$ cat src/rtl/gpu_trace_pkg.sv
// Shared trace record type, field widths and helpers for the trace arbiter.
// TRACE_TIMESTAMP_EN adds a 32-bit capture timestamp to every record.
package gpu_trace_pkg;
    localparam int WARP_W  = 8;
    localparam int INSTR_W = 32;
    localparam int PC_W    = 32;
    localparam int SRC_W   = 3;
    localparam int TS_W    = 32;

    typedef struct packed {
        logic [SRC_W-1:0]   src;
        logic [WARP_W-1:0]  warp_oh;
        logic [INSTR_W-1:0] instr;
        logic [PC_W-1:0]    pc;
`ifdef TRACE_TIMESTAMP_EN
        logic [TS_W-1:0]    ts;
`endif
    } trace_rec_t;

    localparam int REC_W = $bits(trace_rec_t);

    // Increment that sticks at max_v instead of wrapping.
    function automatic logic [31:0] sat_inc(input logic [31:0] v, input logic [31:0] max_v);
        return (v >= max_v) ? v : v + 32'd1;
    endfunction

    function automatic logic is_one_hot(input logic [WARP_W-1:0] v);
        return $countones(v) == 1;
    endfunction
endpackage

$ cat src/rtl/trace_arbiter_if.sv
// Tap-side and log-side signal bundle of the trace arbiter.
// TRACE_TIMESTAMP_EN adds out_ts to the log side.
interface trace_arbiter_if #(
    parameter int N_SRC = 4
);
    import gpu_trace_pkg::*;

    logic [N_SRC-1:0]         tap_valid;
    logic [WARP_W*N_SRC-1:0]  tap_warp_oh;
    logic [INSTR_W*N_SRC-1:0] tap_instr;
    logic [PC_W*N_SRC-1:0]    tap_pc;

    // Taps are strobes with no backpressure. The log side transfers the head
    // when out_valid && out_ready; head data holds while out_valid && !out_ready.
    logic                     out_valid;
    logic                     out_ready;
    logic [SRC_W-1:0]         out_src;
    logic [WARP_W-1:0]        out_warp_oh;
    logic [INSTR_W-1:0]       out_instr;
    logic [PC_W-1:0]          out_pc;
`ifdef TRACE_TIMESTAMP_EN
    logic [TS_W-1:0]          out_ts;

    modport master (output tap_valid, tap_warp_oh, tap_instr, tap_pc, out_ready,
                    input  out_valid, out_src, out_warp_oh, out_instr, out_pc, out_ts);
    modport slave  (input  tap_valid, tap_warp_oh, tap_instr, tap_pc, out_ready,
                    output out_valid, out_src, out_warp_oh, out_instr, out_pc, out_ts);
`else
    modport master (output tap_valid, tap_warp_oh, tap_instr, tap_pc, out_ready,
                    input  out_valid, out_src, out_warp_oh, out_instr, out_pc);
    modport slave  (input  tap_valid, tap_warp_oh, tap_instr, tap_pc, out_ready,
                    output out_valid, out_src, out_warp_oh, out_instr, out_pc);
`endif
endinterface

$ cat src/rtl/trace_fifo.sv
// Synchronous FIFO with registered storage; read data is zero while empty.
module trace_fifo #(
    parameter int DEPTH = 8,
    parameter int WIDTH = 75
) (
    input  logic                   clk,
    input  logic                   rst_n,
    input  logic                   i_push,
    input  logic                   i_pop,
    input  logic [WIDTH-1:0]       i_wdata,
    output logic [WIDTH-1:0]       o_rdata,
    output logic                   o_full,
    output logic                   o_empty,
    output logic [$clog2(DEPTH):0] o_count
);
    localparam int AW = $clog2(DEPTH);

    logic [WIDTH-1:0] r_mem [DEPTH];
    logic [AW-1:0]    r_wr_ptr;
    logic [AW-1:0]    r_rd_ptr;
    logic [AW:0]      r_count;
    logic             w_push;
    logic             w_pop;

    assign o_full  = (r_count == (AW+1)'(DEPTH));
    assign o_empty = (r_count == '0);
    assign o_count = r_count;
    assign o_rdata = o_empty ? '0 : r_mem[r_rd_ptr];

    // Full blocks a push even when a pop happens in the same cycle.
    assign w_push = i_push && !o_full;
    assign w_pop  = i_pop && !o_empty;

    always_ff @(posedge clk) begin
        if (w_push) r_mem[r_wr_ptr] <= i_wdata;
    end

    always_ff @(posedge clk) begin
        if (!rst_n) begin
            r_wr_ptr <= '0;
            r_rd_ptr <= '0;
            r_count  <= '0;
        end else begin
            if (w_push) r_wr_ptr <= r_wr_ptr + AW'(1);
            if (w_pop)  r_rd_ptr <= r_rd_ptr + AW'(1);
            case ({w_push, w_pop})
                2'b10:   r_count <= r_count + (AW+1)'(1);
                2'b01:   r_count <= r_count - (AW+1)'(1);
                default: r_count <= r_count;
            endcase
        end
    end
endmodule

$ cat src/rtl/trace_arbiter.sv
// Captures non-stallable trace taps into per-source slots, filters by warp,
// round-robin arbitrates into an output FIFO and counts losses. TRACE_TIMESTAMP_EN adds out_ts.
module trace_arbiter
    import gpu_trace_pkg::*;
#(
    parameter int N_SRC      = 4,
    parameter int FIFO_DEPTH = 8,
    parameter int CNT_W      = 16
) (
    input  logic                          clk,
    input  logic                          rst_n,
    input  logic                          cfg_enable,
    input  logic [WARP_W-1:0]             cfg_warp_mask,
    trace_arbiter_if.slave                bus,
    output logic [CNT_W*N_SRC-1:0]        drop_cnt,
    output logic [CNT_W-1:0]              bad_oh_cnt,
    output logic [SRC_W-1:0]              o_dbg_rr_ptr,
    output logic [$clog2(FIFO_DEPTH):0]   o_dbg_fifo_count
);
    localparam int RR_W = $clog2(N_SRC);
    localparam logic [31:0] CNT_MAX = (CNT_W >= 32) ? 32'hFFFF_FFFF : ((32'd1 << CNT_W) - 32'd1);

    trace_rec_t        r_slot [N_SRC];
    logic [N_SRC-1:0]  r_slot_v;
    logic [RR_W-1:0]   r_rr_ptr;
    logic [CNT_W-1:0]  r_drop [N_SRC];
    logic [CNT_W-1:0]  r_bad;
`ifdef TRACE_TIMESTAMP_EN
    logic [TS_W-1:0]   r_cycle;
`endif

    trace_rec_t        w_tap [N_SRC];
    logic [N_SRC-1:0]  w_pass;
    logic [N_SRC-1:0]  w_bad;
    logic [CNT_W-1:0]  w_bad_next;
    logic              w_grant_v;
    logic [RR_W-1:0]   w_grant_idx;
    logic [N_SRC-1:0]  w_grant_oh;
    logic              w_fifo_full;
    logic              w_fifo_empty;
    trace_rec_t        w_head;

    always_comb begin
        for (int s = 0; s < N_SRC; s++) begin
            w_tap[s]         = '0;
            w_tap[s].src     = SRC_W'(s);
            w_tap[s].warp_oh = bus.tap_warp_oh[WARP_W*s +: WARP_W];
            w_tap[s].instr   = bus.tap_instr[INSTR_W*s +: INSTR_W];
            w_tap[s].pc      = bus.tap_pc[PC_W*s +: PC_W];
`ifdef TRACE_TIMESTAMP_EN
            w_tap[s].ts      = r_cycle;
`endif
            w_bad[s]  = bus.tap_valid[s] && cfg_enable && !is_one_hot(w_tap[s].warp_oh);
            w_pass[s] = bus.tap_valid[s] && cfg_enable && is_one_hot(w_tap[s].warp_oh)
                        && ((w_tap[s].warp_oh & cfg_warp_mask) != '0);
        end
    end

    // Scan from r_rr_ptr; nothing is granted while the FIFO is full.
    always_comb begin : arb
        int idx;
        idx         = 0;
        w_grant_v   = 1'b0;
        w_grant_idx = '0;
        w_grant_oh  = '0;
        for (int k = 0; k < N_SRC; k++) begin
            idx = int'(r_rr_ptr) + k;
            if (idx >= N_SRC) idx = idx - N_SRC;
            if (!w_grant_v && !w_fifo_full && r_slot_v[idx]) begin
                w_grant_v       = 1'b1;
                w_grant_idx     = RR_W'(idx);
                w_grant_oh[idx] = 1'b1;
            end
        end
    end

    always_comb begin
        w_bad_next = r_bad;
        for (int s = 0; s < N_SRC; s++) begin
            if (w_bad[s]) w_bad_next = CNT_W'(sat_inc(32'(w_bad_next), CNT_MAX));
        end
    end

    always_ff @(posedge clk) begin
        if (!rst_n) begin
            r_slot_v <= '0;
            r_rr_ptr <= '0;
            r_bad    <= '0;
            for (int s = 0; s < N_SRC; s++) begin
                r_slot[s] <= '0;
                r_drop[s] <= '0;
            end
        end else begin
            for (int s = 0; s < N_SRC; s++) begin
                // A slot granted this cycle frees up in time to take the new record.
                if (w_pass[s] && (!r_slot_v[s] || w_grant_oh[s])) begin
                    r_slot_v[s] <= 1'b1;
                    r_slot[s]   <= w_tap[s];
                end else if (w_grant_oh[s]) begin
                    r_slot_v[s] <= 1'b0;
                end
                if (w_pass[s] && r_slot_v[s] && !w_grant_oh[s])
                    r_drop[s] <= CNT_W'(sat_inc(32'(r_drop[s]), CNT_MAX));
            end
            if (w_grant_v)
                r_rr_ptr <= (w_grant_idx == RR_W'(N_SRC-1)) ? '0 : w_grant_idx + RR_W'(1);
            r_bad <= w_bad_next;
        end
    end

`ifdef TRACE_TIMESTAMP_EN
    always_ff @(posedge clk) begin
        if (!rst_n) r_cycle <= '0;
        else        r_cycle <= r_cycle + TS_W'(1);
    end
`endif

    trace_fifo #(
        .DEPTH (FIFO_DEPTH),
        .WIDTH (REC_W)
    ) u_fifo (
        .clk     (clk),
        .rst_n   (rst_n),
        .i_push  (w_grant_v),
        .i_pop   (bus.out_ready),
        .i_wdata (r_slot[w_grant_idx]),
        .o_rdata (w_head),
        .o_full  (w_fifo_full),
        .o_empty (w_fifo_empty),
        .o_count (o_dbg_fifo_count)
    );

    assign bus.out_valid   = !w_fifo_empty;
    assign bus.out_src     = w_head.src;
    assign bus.out_warp_oh = w_head.warp_oh;
    assign bus.out_instr   = w_head.instr;
    assign bus.out_pc      = w_head.pc;
`ifdef TRACE_TIMESTAMP_EN
    assign bus.out_ts      = w_head.ts;
`endif

    always_comb begin
        drop_cnt = '0;
        for (int s = 0; s < N_SRC; s++) drop_cnt[CNT_W*s +: CNT_W] = r_drop[s];
    end

    assign bad_oh_cnt   = r_bad;
    assign o_dbg_rr_ptr = SRC_W'(r_rr_ptr);
endmodule

$ cat src/flat_wrapper.sv
// flat-port wrapper written by rule: the top's interface ports become plain ports
module trace_arbiter_flat import gpu_trace_pkg::*;
#(
    parameter int N_SRC      = 4,
    parameter int FIFO_DEPTH = 8,
    parameter int CNT_W      = 16
)
  (clk, rst_n, cfg_enable, cfg_warp_mask, drop_cnt, bad_oh_cnt, o_dbg_rr_ptr, o_dbg_fifo_count, bus_tap_valid, bus_tap_warp_oh, bus_tap_instr, bus_tap_pc, bus_out_ready, bus_out_valid, bus_out_src, bus_out_warp_oh, bus_out_instr, bus_out_pc);
  trace_arbiter_if #(.N_SRC(N_SRC)) bus_i ();
  input  logic clk;
  input  logic rst_n;
  input  logic cfg_enable;
  input  logic [WARP_W-1:0] cfg_warp_mask;
  output logic [CNT_W*N_SRC-1:0] drop_cnt;
  output logic [CNT_W-1:0] bad_oh_cnt;
  output logic [SRC_W-1:0] o_dbg_rr_ptr;
  output logic [$clog2(FIFO_DEPTH):0] o_dbg_fifo_count;
  input wire logic [$bits(bus_i.tap_valid)-1:0] bus_tap_valid;
  input wire logic [$bits(bus_i.tap_warp_oh)-1:0] bus_tap_warp_oh;
  input wire logic [$bits(bus_i.tap_instr)-1:0] bus_tap_instr;
  input wire logic [$bits(bus_i.tap_pc)-1:0] bus_tap_pc;
  input wire logic [$bits(bus_i.out_ready)-1:0] bus_out_ready;
  output wire logic [$bits(bus_i.out_valid)-1:0] bus_out_valid;
  output wire logic [$bits(bus_i.out_src)-1:0] bus_out_src;
  output wire logic [$bits(bus_i.out_warp_oh)-1:0] bus_out_warp_oh;
  output wire logic [$bits(bus_i.out_instr)-1:0] bus_out_instr;
  output wire logic [$bits(bus_i.out_pc)-1:0] bus_out_pc;
  assign bus_i.tap_valid = bus_tap_valid;
  assign bus_i.tap_warp_oh = bus_tap_warp_oh;
  assign bus_i.tap_instr = bus_tap_instr;
  assign bus_i.tap_pc = bus_tap_pc;
  assign bus_i.out_ready = bus_out_ready;
  assign bus_out_valid = bus_i.out_valid;
  assign bus_out_src = bus_i.out_src;
  assign bus_out_warp_oh = bus_i.out_warp_oh;
  assign bus_out_instr = bus_i.out_instr;
  assign bus_out_pc = bus_i.out_pc;
  trace_arbiter #(.N_SRC(N_SRC), .FIFO_DEPTH(FIFO_DEPTH), .CNT_W(CNT_W)) u_core (.clk(clk), .rst_n(rst_n), .cfg_enable(cfg_enable), .cfg_warp_mask(cfg_warp_mask), .bus(bus_i), .drop_cnt(drop_cnt), .bad_oh_cnt(bad_oh_cnt), .o_dbg_rr_ptr(o_dbg_rr_ptr), .o_dbg_fifo_count(o_dbg_fifo_count));
endmodule
$ cat config.mk
export PLATFORM = ihp-sg13g2
export DESIGN_NAME = trace_arbiter_flat
export DESIGN_NICKNAME = d
export VERILOG_FILES = /design/src/rtl/gpu_trace_pkg.sv /design/src/rtl/trace_arbiter_if.sv /design/src/rtl/trace_fifo.sv /design/src/rtl/trace_arbiter.sv /design/src/flat_wrapper.sv
export SDC_FILE = /design/constraint.sdc
export NUM_CORES = 1
export LEC_CHECK = 0
export ABC_AREA = 1
export BUFFER_PORTS_ARGS = -buffer_cell sg13g2_buf_2
export CAP_MARGIN = 30
export CORE_MARGIN = 30
export CORE_UTILIZATION = 45
export DETAILED_ROUTE_END_ITERATION = 12
export PLACE_DENSITY = 0.67
export SETUP_SLACK_MARGIN = 0.02
export SLEW_MARGIN = 20
export SYNTH_ARGS = -nofsm -noshare
export SYNTH_HDL_FRONTEND = slang
export SYNTH_SLANG_ARGS = --single-unit
$ cat constraint.sdc
create_clock -name clk -period 3.15 [get_ports clk]
set_clock_uncertainty 0.15 [all_clocks]
set_input_delay 0.1575 -clock clk [delete_from_list [all_inputs] [get_ports clk]]
set_output_delay 0.1575 -clock clk [all_outputs]
set_load 0.02 [all_outputs]
# Word level (Yosys, flattened, before mapping)
# Memory sizes are Yosys's and may differ from the RTL's. A register that Yosys moved wholly into a read port is not among the register bits.
# Cells that the tools add are included.
[classes]
addsub = 48
n_mul = 0
div = 0
magnitude_cmp = 20
eq_ne = 8
shifts = 0
n_mux = 96
bitwise = 15
n_reduce_logical = 72
[op_table]
columns = ["cell", "n"]
rows = [
  ["$add A32 B32 Y32", 12],
  ["$mux W74", 4],
  ["$mux W16", 16],
  ["$add A16 B1 Y16 const B", 8],
  ["$eq A32 B2 Y1 const B", 4],
  ["$ge A16 B16 Y1 const B", 8],
  ["$ge A32 B1 Y1 const B", 4],
  ["$lt A32 B4 Y1 const B", 4],
  ["$mux W32", 4],
  ["$ge A32 B4 Y1 const B", 3],
  ["$sub A32 B4 Y32 const B", 3],
  ["$mux W75", 1],
  ["$mux W1", 51],
  ["$logic_and A1 B1 Y1", 41],
  ["$add A1 B1 Y2", 16],
  ["$and A8 B8 Y8", 4],
  ["$reduce_bool A8 Y1", 4],
  ["$logic_not A1 Y1", 17],
  ["$mux W4", 4],
  ["$or A4 B4 Y4", 3],
  ["$mux W2", 5],
  ["$reduce_bool A2 Y1", 5],
  ["$bmux W1 S2", 4],
  ["$demux W1 S2", 4],
  ["other kinds (16)", 30],
]
[word_totals]
reg_bits = 32
latch_bits = 0
ram_bits = 960
mem_bits_ro = 0
input_bits = 304
mem_count = 3
[mem_list]
columns = ["memory", "words", "word_bits", "rd", "rd_clocked_by_memory_dff", "write_ports", "line_no", "rtl"]
rows = [
  ["u_core.u_fifo.r_mem", 8, 75, 1, 1, 1, "trace_fifo.sv:18", "logic [WIDTH-1:0] r_mem [DEPTH];"],
  ["u_core.r_slot", 4, 74, 1, 0, 4, "trace_arbiter.sv:23", "trace_rec_t r_slot [N_SRC];"],
  ["u_core.r_drop", 4, 16, 4, 0, 4, "trace_arbiter.sv:26", "logic [CNT_W-1:0] r_drop [N_SRC];"],
]

# Longest topological paths before layout
# Gate-level depths: netlist of run 1.
[logic_depth]
ltp_word = 25
ltp_mapped = 37
mapped_depth_nobuf = 32

# By module
# A second synthesis of run 1 with hierarchy kept.
[hier_totals]
cells_unflattened = 6070
area_unflattened_um2 = 91493.4
[modules_own_cells]
columns = ["mod", "n_inst", "cells_per_inst", "area_per_inst_um2", "seq_area_each_um2"]
rows = [
  ["trace_fifo", 1, 3430, 54894.7, 30030.1],
  ["trace_arbiter", 1, 2640, 36598.8, 18468.8],
]

# Worst setup path before layout of run 1
# Ideal clock, no wire load.
[synth_timing]
kind = "reg-to-reg"
from = "register u_core.r_bad[2], in the netlist u_core.bad_oh_cnt[2]"
to = "register u_core.r_bad[11], in the netlist u_core.bad_oh_cnt[11]"
arrival_ns = 2.868
t_required_ns = 2.873
path_slack_ns = 0.005
path_stages_with_launch = 33
period_less_slack_ns = 3.145
path_cell_list = "dfrbpq_1 -> nand2_2 -> nor3_2 -> nand2_2 -> nor3_2 -> nand2_2 -> nor2_2 -> nand3_1 -> buf_4 -> nand3_1 -> buf_4 -> nand3_1 -> nor3_2 -> nand3_1 -> buf_4 -> nand2_2 -> nand2_2 -> nor2_2 -> buf_8 -> nor2b_2 -> nand3_1 -> buf_4 -> buf_8 -> a21oi_2 -> nand3_1 -> buf_2 -> nor3_2 -> buf_8 -> nand2_2 -> inv_2 -> nand2_2 -> buf_8 -> a21oi_2"
[synth_via]
elab_chain_cells = 12
word_cells_on_any_way = 16
cone_classes = "add/sub (4); order compare (4); mux (8)"
[synth_lines]
columns = ["item", "line_no", "rtl"]
rows = [
  ["from (decl)", "trace_arbiter.sv:27", "logic [CNT_W-1:0] r_bad;"],
  ["from (signal assigned)", "trace_arbiter.sv:107", "r_bad <= w_bad_next;"],
  ["$add A16 B1 Y16 or $ge A16 B16 Y1 (tied branches)", "gpu_trace_pkg.sv:24", "return (v >= max_v) ? v : v + 32'd1;"],
  ["$mux W16", "gpu_trace_pkg.sv:24", ""],
  ["$mux W16 *", "trace_arbiter.sv:80", "if (w_bad[s]) w_bad_next = CNT_W'(sat_inc(32'(w_bad_next), CNT_MAX));"],
  ["$add A16 B1 Y16 or $ge A16 B16 Y1 (tied branches)", "gpu_trace_pkg.sv:24", ""],
  ["$mux W16", "gpu_trace_pkg.sv:24", ""],
  ["$mux W16 *", "trace_arbiter.sv:80", ""],
  ["$add A16 B1 Y16 or $ge A16 B16 Y1 (tied branches)", "gpu_trace_pkg.sv:24", ""],
  ["$mux W16", "gpu_trace_pkg.sv:24", ""],
  ["$mux W16 *", "trace_arbiter.sv:80", ""],
  ["$add A16 B1 Y16 or $ge A16 B16 Y1 (tied branches)", "gpu_trace_pkg.sv:24", ""],
  ["$mux W16", "gpu_trace_pkg.sv:24", ""],
  ["$mux W16 *", "trace_arbiter.sv:80", ""],
]
# Every way passes the cells marked *; elsewhere a longest branch is shown, timed or not.
# A chain may end at the register's enable or synchronous reset.

# Worst setup path in the final report of run 1
[layout_timing]
from = "input port bus_tap_warp_oh[6]"
to = "register u_core.r_bad[14], in the netlist u_core.bad_oh_cnt[14]"
[layout_via]
elab_chain_cells = 16
word_cells_on_any_way = 19
cone_classes = "add/sub (6); order compare (3); eq/ne (1); mux (7); reduce/logical (2)"
[layout_lines]
columns = ["item", "line_no", "rtl"]
rows = [
  ["from (decl)", "flat_wrapper.sv:19", "input wire logic [$bits(bus_i.tap_warp_oh)-1:0] bus_tap_warp_oh;"],
  ["$add A1 B1 Y2 (implied by the code) *", "gpu_trace_pkg.sv:28", "return $countones(v) == 1;"],
  ["$add A32 B32 Y32 (implied by the code) * (2 in a row)", "gpu_trace_pkg.sv:28", ""],
  ["$eq A32 B2 Y1 *", "gpu_trace_pkg.sv:28", ""],
  ["$logic_not A1 Y1 *", "trace_arbiter.sv:53", "w_bad[s] = bus.tap_valid[s] && cfg_enable && !is_one_hot(w_tap[s].warp_oh);"],
  ["$logic_and A1 B1 Y1 *", "trace_arbiter.sv:53", ""],
  ["$mux W16 *", "trace_arbiter.sv:80", ""],
  ["$add A16 B1 Y16 or $ge A16 B16 Y1 (tied branches)", "gpu_trace_pkg.sv:24", ""],
  ["$mux W16", "gpu_trace_pkg.sv:24", ""],
  ["$mux W16 *", "trace_arbiter.sv:80", ""],
  ["$add A16 B1 Y16 or $ge A16 B16 Y1 (tied branches)", "gpu_trace_pkg.sv:24", ""],
  ["$mux W16", "gpu_trace_pkg.sv:24", ""],
  ["$mux W16 *", "trace_arbiter.sv:80", ""],
  ["$add A16 B1 Y16 or $ge A16 B16 Y1 (tied branches)", "gpu_trace_pkg.sv:24", ""],
  ["$mux W16", "gpu_trace_pkg.sv:24", ""],
  ["$mux W16 *", "trace_arbiter.sv:80", ""],
]
# Marked as above.

==> metrics.yaml, run 1 <==
critical_path:
  critical-path-max-stage-delay_ns: 0.37
  r2r_slack_ns: -0.13
  critPathMostFrequentCell: "nand2_2"
  crit_arrival_ns: 3.45
  critPathKind: "input port to register"
  timing.rr.end: "u_core.bad_oh_cnt[14]$_SDFF_PN0_"
  r2r_cells: 29
  cp_max_fo: 8
  startpoint: "bus_tap_warp_oh[6]"
  worstSetupEndpointType: "register"
  r2r_start: "u_core.bad_oh_cnt[2]$_SDFF_PN0_"
  worstPathRequired_ns: 3.29
  crit_slowest_cell: "dlygate4sd3_1"
  cp-start-kind: "input port"
sta:
  drv_fanout: 1
  relSlewSlack_pct: 72.9
  rsz0062_at_grt: "yes"
  worstMarginPinSlew_ns: 0.680
  finalCritPeriodShare_pct: 105
  slew_violations: 0
  hold_viol_final: 0
  finalSetupViolations: 16
  period_needed_ns: 3.31
  setup_slack_ns: -0.157
  fmax_mhz: 302
drt:
  drc: 0
  metal2Wirelength_um: 108000
  routed_wl_um: 221000
  routed_via_density: 5.60
  wl_metal4_um: 10300
  detail_route.first_pass.iterations: 5
  wl_metal3_um: 102000
  drt_iter0_markers: 2548
  final_antenna_net_count: 0
  routedWlPerCell_um: 27.3
  num_vias: 45248
flow_run:
  drv_cap: 0
grt:
  grt_pass1_wl_um: 327000
  grt_pass1_vias: 45487
  grt_antenna_before_repair: 0
  grtUsageTotal_pct: 11.0
  grt_overflow: 0
  grt_max_degree: 17
clocking:
  cts_buffer_depth: 4
  root_buffer: "buf_16"
  cts.sink_count: 982
  insertion_delay_ns: 0.42
  h-tree-depth: 5
  cts.reportedPaths.clkPinSlew_ns: 0.02
  cts_tree: "done"
  numCtsBuffers: 172
power_and_ir_drop:
  ir_worst_vdd_mv: 27.6
  p_leak_nw: 5750
  power_density_nw_per_um2: 394
  p_total_mw: 45.5
finish:
  drive_above_1_share_pct: 11.5
  final_core_util_pct: 59.1
  n_antenna_cell: 0
  syn_to_final_growth_pct: 30.9
  fillers: 10282
  fin_nets: 8385
hold_path:
  hold_end: "u_core.r_slot_v[2]$_SDFFE_PN0P_"
  hold_path_depth: 5
  hold_class: "input port to register"
  hold_start: "bus_tap_valid[2]"
logic_synthesis:
  yosysMostFrequentCell: "o21ai_1"
  synth_flop_cell: "dfrbpq_1"
  yosysSeqAreaShare_pct: 54.5
  synth_seq_cells: 982
  synth_commonest_cells: "o21ai_1 (1270), nand2_1 (1161), dfrbpq_1 (982)"
  synth_xor_area_share_pct: 0.658
  synth.largest_area_cell: "dfrbpq_1"
  synth_compound_area_share_pct: 19.9
  yosys_warnings: 1
  syn_avg_cell_area_um2: 15.1
  syn_area_um2: 88200
  synth_comb_area_leader: "compound AO/OA/AOI/OAI gates"
  syn_inst: 5829
  yosysTopAreaCellShare_pct: 54.5
  synth_area_leaders: "dfrbpq_1 (55%), o21ai_1 (13%), nand2_1 (9.6%)"
  muxShareOfSynthArea_pct: 1.56
  yosys.area_share.simple_pct: 14.9
  ys_types: 38
place:
  dp_hpwl_um: 168000
  globalplace.congestion: 0.578
  io_buffer_count: 464
floorplan:
  nWellTaps: 0
  row_count: 117
  boundaryPins: 467
  fp.coreArea_um2: 196000
  dieArea_um2: 253000
  die_x_um: 503
  initial_core_util_pct: 45.1
  die-height_um: 503
status:
  violations: "fanout limit, setup timing"
  outcome: "complete, but fails checks"
==> area by class of cell <==
| class | count | area [µm²] | area share [%] |
|---|---|---|---|
| inverter | 620 | 3400 | 2.94 |
| timing repair buffer | 1613 | 16000 | 13.9 |
| clock buffer | 177 | 8030 | 6.95 |
| multi-input combinational | 3708 | 32700 | 28.4 |
| sequential | 982 | 48100 | 41.7 |
| clock inverter | 1 | 7.26 | 0.00629 |
| tie | 984 | 7140 | 6.19 |
==> worst max-delay path, delay by kind of cell <==
kind | cells | cell delay [ns]
buf+inv | 7 | 1.04
simple gates | 22 | 1.98
xor+xnor | 1 | 0.13
compound gates | 2 | 0.11
==> metrics by stage <==
| stage | cell area, µm² | hold slack, ns | worst slack (ns) | std cells | TNS [ns] |
|---|---|---|---|---|---|
| 2_1_floorplan | 95400 | 0.107 | 0.0212 | 6811 | 0 |
| 3_3_place_gp | 102000 | 0.123 | -0.0622 | 7581 | -0.504 |
| 3_5_place_dp | 102000 | 0.129 | -0.132 | 7583 | -2.26 |
| 6_report | 115000 | 0.100 | -0.157 | 8085 | -1.30 |
| 4_1_cts | 115000 | 0.0147 | 0.00774 | 8062 | 0 |
| 5_1_grt | 115000 | 0.0282 | -0.372 | 8085 | -6.39 |
==> placed cells by master, fill, tap and decap left out, types with 3 or more instances in the layout <==
master and instances:
o21ai_1 1270, buf_4 36, nand2_1 1144, inv_1 609, nand4_1 16, dlygate4sd3_1 293, dfrbpq_1 976, dfrbpq_2 6
nor2_1 251, nor2b_1 17, buf_2 582, xor2_1 17, and2_1 11, tiehi 982, or2_1 3, nand2b_1 91
nor3_2 8, xnor2_1 23, nor3_1 14, buf_1 681, buf_16 177, a21oi_2 16, nand2_2 41, nor2_2 27
a22oi_1 156, a221oi_1 12, nand3_1 70, nand2b_2 3, a21oi_1 424, buf_8 20, a21o_1 5, mux2_1 76
inv_2 11, nand3b_1 6
==> power breakdown <==
part	total, mW	internal [mW]	switching (mW)
clock network	12.2	8.18	4.02
registers	20.8	20.1	0.719
logic	12.4	3.90	8.53
==> layer usage <==
| metal | vias up | part of all wire, % | global-route usage (%) |
|---|---|---|---|
| Metal4 | 24 | 4.7 | 0.666 |
| Metal2 | 20586 | 49 | 25.3 |
| Metal3 | 1300 | 46 | 18.7 |
| Metal5 | - | 0.14 | 0.0375 |
| Metal1 | 23338 | - | - |
==> how the worst max path moves through the flow <==
stage	endpoint	cells past startpoint	slack [ns]
final	u_core.bad_oh_cnt[14]$_SDFF_PN0_	32	-0.16
after CTS	u_core.bad_oh_cnt[14]$_SDFF_PN0_	28	0.008
after global routing	u_core.bad_oh_cnt[14]$_SDFF_PN0_	30	-0.37
after floorplan	u_core.bad_oh_cnt[11]$_SDFF_PN0_	33	0.02
after global placement	u_core.bad_oh_cnt[13]$_SDFF_PN0_	29	-0.06
after detailed placement	u_core.bad_oh_cnt[14]$_SDFF_PN0_	27	-0.13
==> state kept, by name, indices dropped and copies added (netlist names), named ones only <==
register	flops
u_core.u_fifo.o_count	4
u_core.r_slot_v	4
u_core.r_slot	291
u_core.r_rr_ptr	2
u_core.bad_oh_cnt	16
u_core.u_fifo.r_rd_ptr	3
u_core.u_fifo.r_wr_ptr	3
u_core.u_fifo.r_mem	592
u_core.r_drop	64
==> repair_timing <==
action,CTS,global route
endpoints found under the hold margin,309,0
hold buffers,294,0
pin swaps,13,30
setup buffers,7,23
gates resized for setup,9,60
setup endpoints to repair,118,860
==> logic make-up (layout without fill, tap and decap cells) <==
family / Yosys count / count (layout)
buffers and inverters: 1137 / 2411
DFF: 982 / 982
muxes: 76 / 76
xor gates and xnor gates: 40 / 40
other: 2 / 984
AOI/OAI and AO/OA: 1883 / 1883
and+or+nand+nor: 1709 / 1709
Note: power is estimated with default switching activity, not from simulation.
==> run 2: changes to the inputs <==
Settings changed: SKIP_CTS_REPAIR_TIMING from default to 1.
==> run 2 against run 1 <==
  * The run still ends with fanout limit, setup timing unresolved
  * Sequential share of layout area hardly changed
  * Global-route usage is 0.57 points lower
  * Non-clock buffer count is 3 lower
  * Sequential power hardly changed
  * Maximum frequency is 0.91% higher
  * Worst setup slack better by 0.030 ns
  * Combinational power hardly changed
  * Largest power group unchanged
==> metrics.yaml, run 2 (synthesized netlist as in run 1, its figures left out) <==
floorplan:
  die_x_um: 503  # unchanged
  dieArea_um2: 253000  # unchanged
  row_count: 117  # unchanged
  initial_core_util_pct: 45.1  # unchanged
  fp.coreArea_um2: 196000  # unchanged
  die-height_um: 503  # unchanged
  nWellTaps: 0  # unchanged
  boundaryPins: 467  # unchanged
clocking:
  root_buffer: "buf_16"
  cts_buffer_depth: 4  # unchanged
  numCtsBuffers: 172  # unchanged
  cts.reportedPaths.clkPinSlew_ns: 0.02  # about the same
  cts_tree: "done"
  h-tree-depth: 5  # unchanged
  insertion_delay_ns: 0.41  # about the same
  cts.sink_count: 982  # unchanged
grt:
  use_metal2_pct: 23.6  # -1.7 points
  grt_pass1_vias: 43573  # -4.2%
  gr-usage-metal3_pct: 18.5  # -0.24 points
  grt_pass1_wl_um: 309000  # -5.3%
  grt_busiest_layer: "Metal2"
  grt_overflow: 0  # unchanged
  grtUsageTotal_pct: 10.4  # -0.57 points
  grt_max_degree: 17  # unchanged
  grt_antenna_before_repair: 0  # unchanged
  use_metal4_pct: 0.141  # -0.53 points
power_and_ir_drop:
  p_leak_nw: 5750  # about the same
  p_total_mw: 45.5  # about the same
  power.internal_mw: 32.2  # about the same
  clkPwrFrac_pct: 26.8  # about the same
  p_sw_share_pct: 29.2  # about the same
  power.switching_mw: 13.3  # about the same
  seq_power_share_pct: 45.8  # about the same
  ir_worst_vdd_mv: 28.1  # +1.8%
  combinationalPowerShare_pct: 27.4  # about the same
  power_density_nw_per_um2: 394  # about the same
critical_path:
  cp_max_fo: 8  # unchanged
  cp-start-kind: "register"
  worstSetupEndpointType: "register"
  critPathKind: "register to register"
  crit_arrival_ns: 3.41  # -0.04 ns
  r2r_cells: 25  # -14%
  r2r_slack_ns: -0.13  # about the same
  worstPathRequired_ns: 3.29  # about the same
finish:
  syn_to_final_growth_pct: 30.9  # about the same
  mostFrequentLayoutCells: "o21ai_1 (1270), nand2_1 (1142), tiehi (982)"
  largest_reg_flops: 592  # unchanged
  top_register: "u_core.u_fifo.r_mem"
  drive_above_1_share_pct: 11.6  # +0.017 points
  fin_nets: 8382  # -0.036%
  layout_commonest_cell: "o21ai_1"
  stdcell_count: 8082  # -0.037%
  final_core_util_pct: 59.1  # about the same
  n_antenna_cell: 0  # unchanged
  largestRegisters: "u_core.u_fifo.r_mem (592), u_core.r_slot (291), u_core.r_drop (64)"
hold_path:
  hold_path_depth: 5  # unchanged
  hold_class: "input port to register"
drt:
  final_antenna_net_count: 0  # unchanged
  drt_iter0_markers: 2881  # +13%
  routedWlPerCell_um: 27.4  # +0.28%
  drc: 0  # unchanged
  detail_route.first_pass.iterations: 5  # unchanged
  routed_via_density: 5.61  # +0.20%
  routed_wl_um: 221000  # +0.24%
  num_vias: 45320  # +0.16%
place:
  preCtsSetupSlack_ns: -0.132  # unchanged
  globalplace.congestion: 0.578  # unchanged
  io_buffer_count: 464  # unchanged
  dp_hpwl_um: 168000  # unchanged
  placed_cells: 7583  # unchanged
sta:
  setup_slack_ns: -0.127  # +0.0299 ns
  fmax_mhz: 305  # +0.91%
  worstMarginPinSlew_ns: 0.665  # -0.0146 ns
  rsz0062_at_grt: "yes"
  finalCritPeriodShare_pct: 104  # -0.95 points
  slew_violations: 0  # unchanged
  relSlewSlack_pct: 73.5  # +0.58 points
  drv_fanout: 1  # unchanged
  finalSetupViolations: 15  # -1
  fin_setup_tns_ns: -1.14  # +0.162 ns
  period_needed_ns: 3.28  # -0.0299 ns
  hold_viol_final: 0  # unchanged
status:
  outcome: "complete, but fails checks"
  violations: "fanout limit, setup timing"
flow_run:
  drv_cap: 0  # unchanged
run 2: changes by cell type in the layout (fill, tap and decap cells not counted), moves of 2 or more:
cell	before	now
buf_4	36	32
nand2_1	1144	1142
buf_8	20	23
buf_1	681	678
nor2_1	251	254
nor2_2	27	24
nand2_2	41	43
run 2: critical path: stages, from the launching register on:
cell and delay, ns:
dfrbpq_1 0.19, nand4_1 0.17, buf_1 0.12, nor2_1 0.17, nand3_1 0.20, buf_8 0.14, buf_8 0.08, nand3_1 0.05
buf_1 0.09, nand3_1 0.09, buf_4 0.10, nor3_2 0.12, nand3_1 0.14, nor2_1 0.08, nand2_1 0.05, nor2b_2 0.09
nor2_2 0.06, nand3_1 0.12, buf_4 0.13, o21ai_1 0.06, nand3_1 0.14, nor3_2 0.14, buf_2 0.13, nand4_1 0.15
nand2_1 0.07, nor2b_1 0.10
run 2: worst paths after layout:
kind	from	endpoint
worst max-delay path	u_core.bad_oh_cnt[14]$_SDFF_PN0_	u_core.bad_oh_cnt[14]$_SDFF_PN0_
worst min-delay path	bus_tap_valid[2]	u_core.r_slot_v[2]$_SDFFE_PN0P_
worst max register to register	u_core.bad_oh_cnt[14]$_SDFF_PN0_	u_core.bad_oh_cnt[14]$_SDFF_PN0_
worst min register to register	u_core.u_fifo.r_mem[5][2]$_DFFE_PP_	u_core.u_fifo.r_mem[5][2]$_DFFE_PP_
run 2: stage by stage:
step | hold WS (ns) | area, µm²
final | 0.104 | 115000
after global routing | 0.0156 | 115000
after CTS | -0.359 | 110000
after detailed placement | 0.129 | 102000
after global placement | 0.123 | 102000
after floorplan | 0.107 | 95400
run 2: final cells by class:
type | count | area, µm²
inverter | 620 | 3400
clock inverter | 1 | 7.26
timing repair buffer | 1610 | 16000
sequential | 982 | 48100
clock buffer | 177 | 8030
fill | 10268 | 80000
tie | 984 | 7140
multi-input combinational | 3708 | 32800
run 2: metal layers:
metal | up-vias | wire (µm)
Metal1 | 23327 | -
Metal2 | 20570 | 108000
Metal3 | 1398 | 102000
Metal4 | 25 | 10900
Metal5 | - | 228
run 2: power groups by stage:
stage | Clock (mW) | Sequential (mW) | Combinational, mW
final | 12.2 | 20.8 | 12.4
after global routing | 12.7 | 21.0 | 13.9
after CTS | 12.2 | 20.8 | 12.1
after detailed placement | 0 | 21.0 | 12.0
after global placement | 0 | 20.9 | 11.8
after floorplan | 0 | 20.7 | 7.28
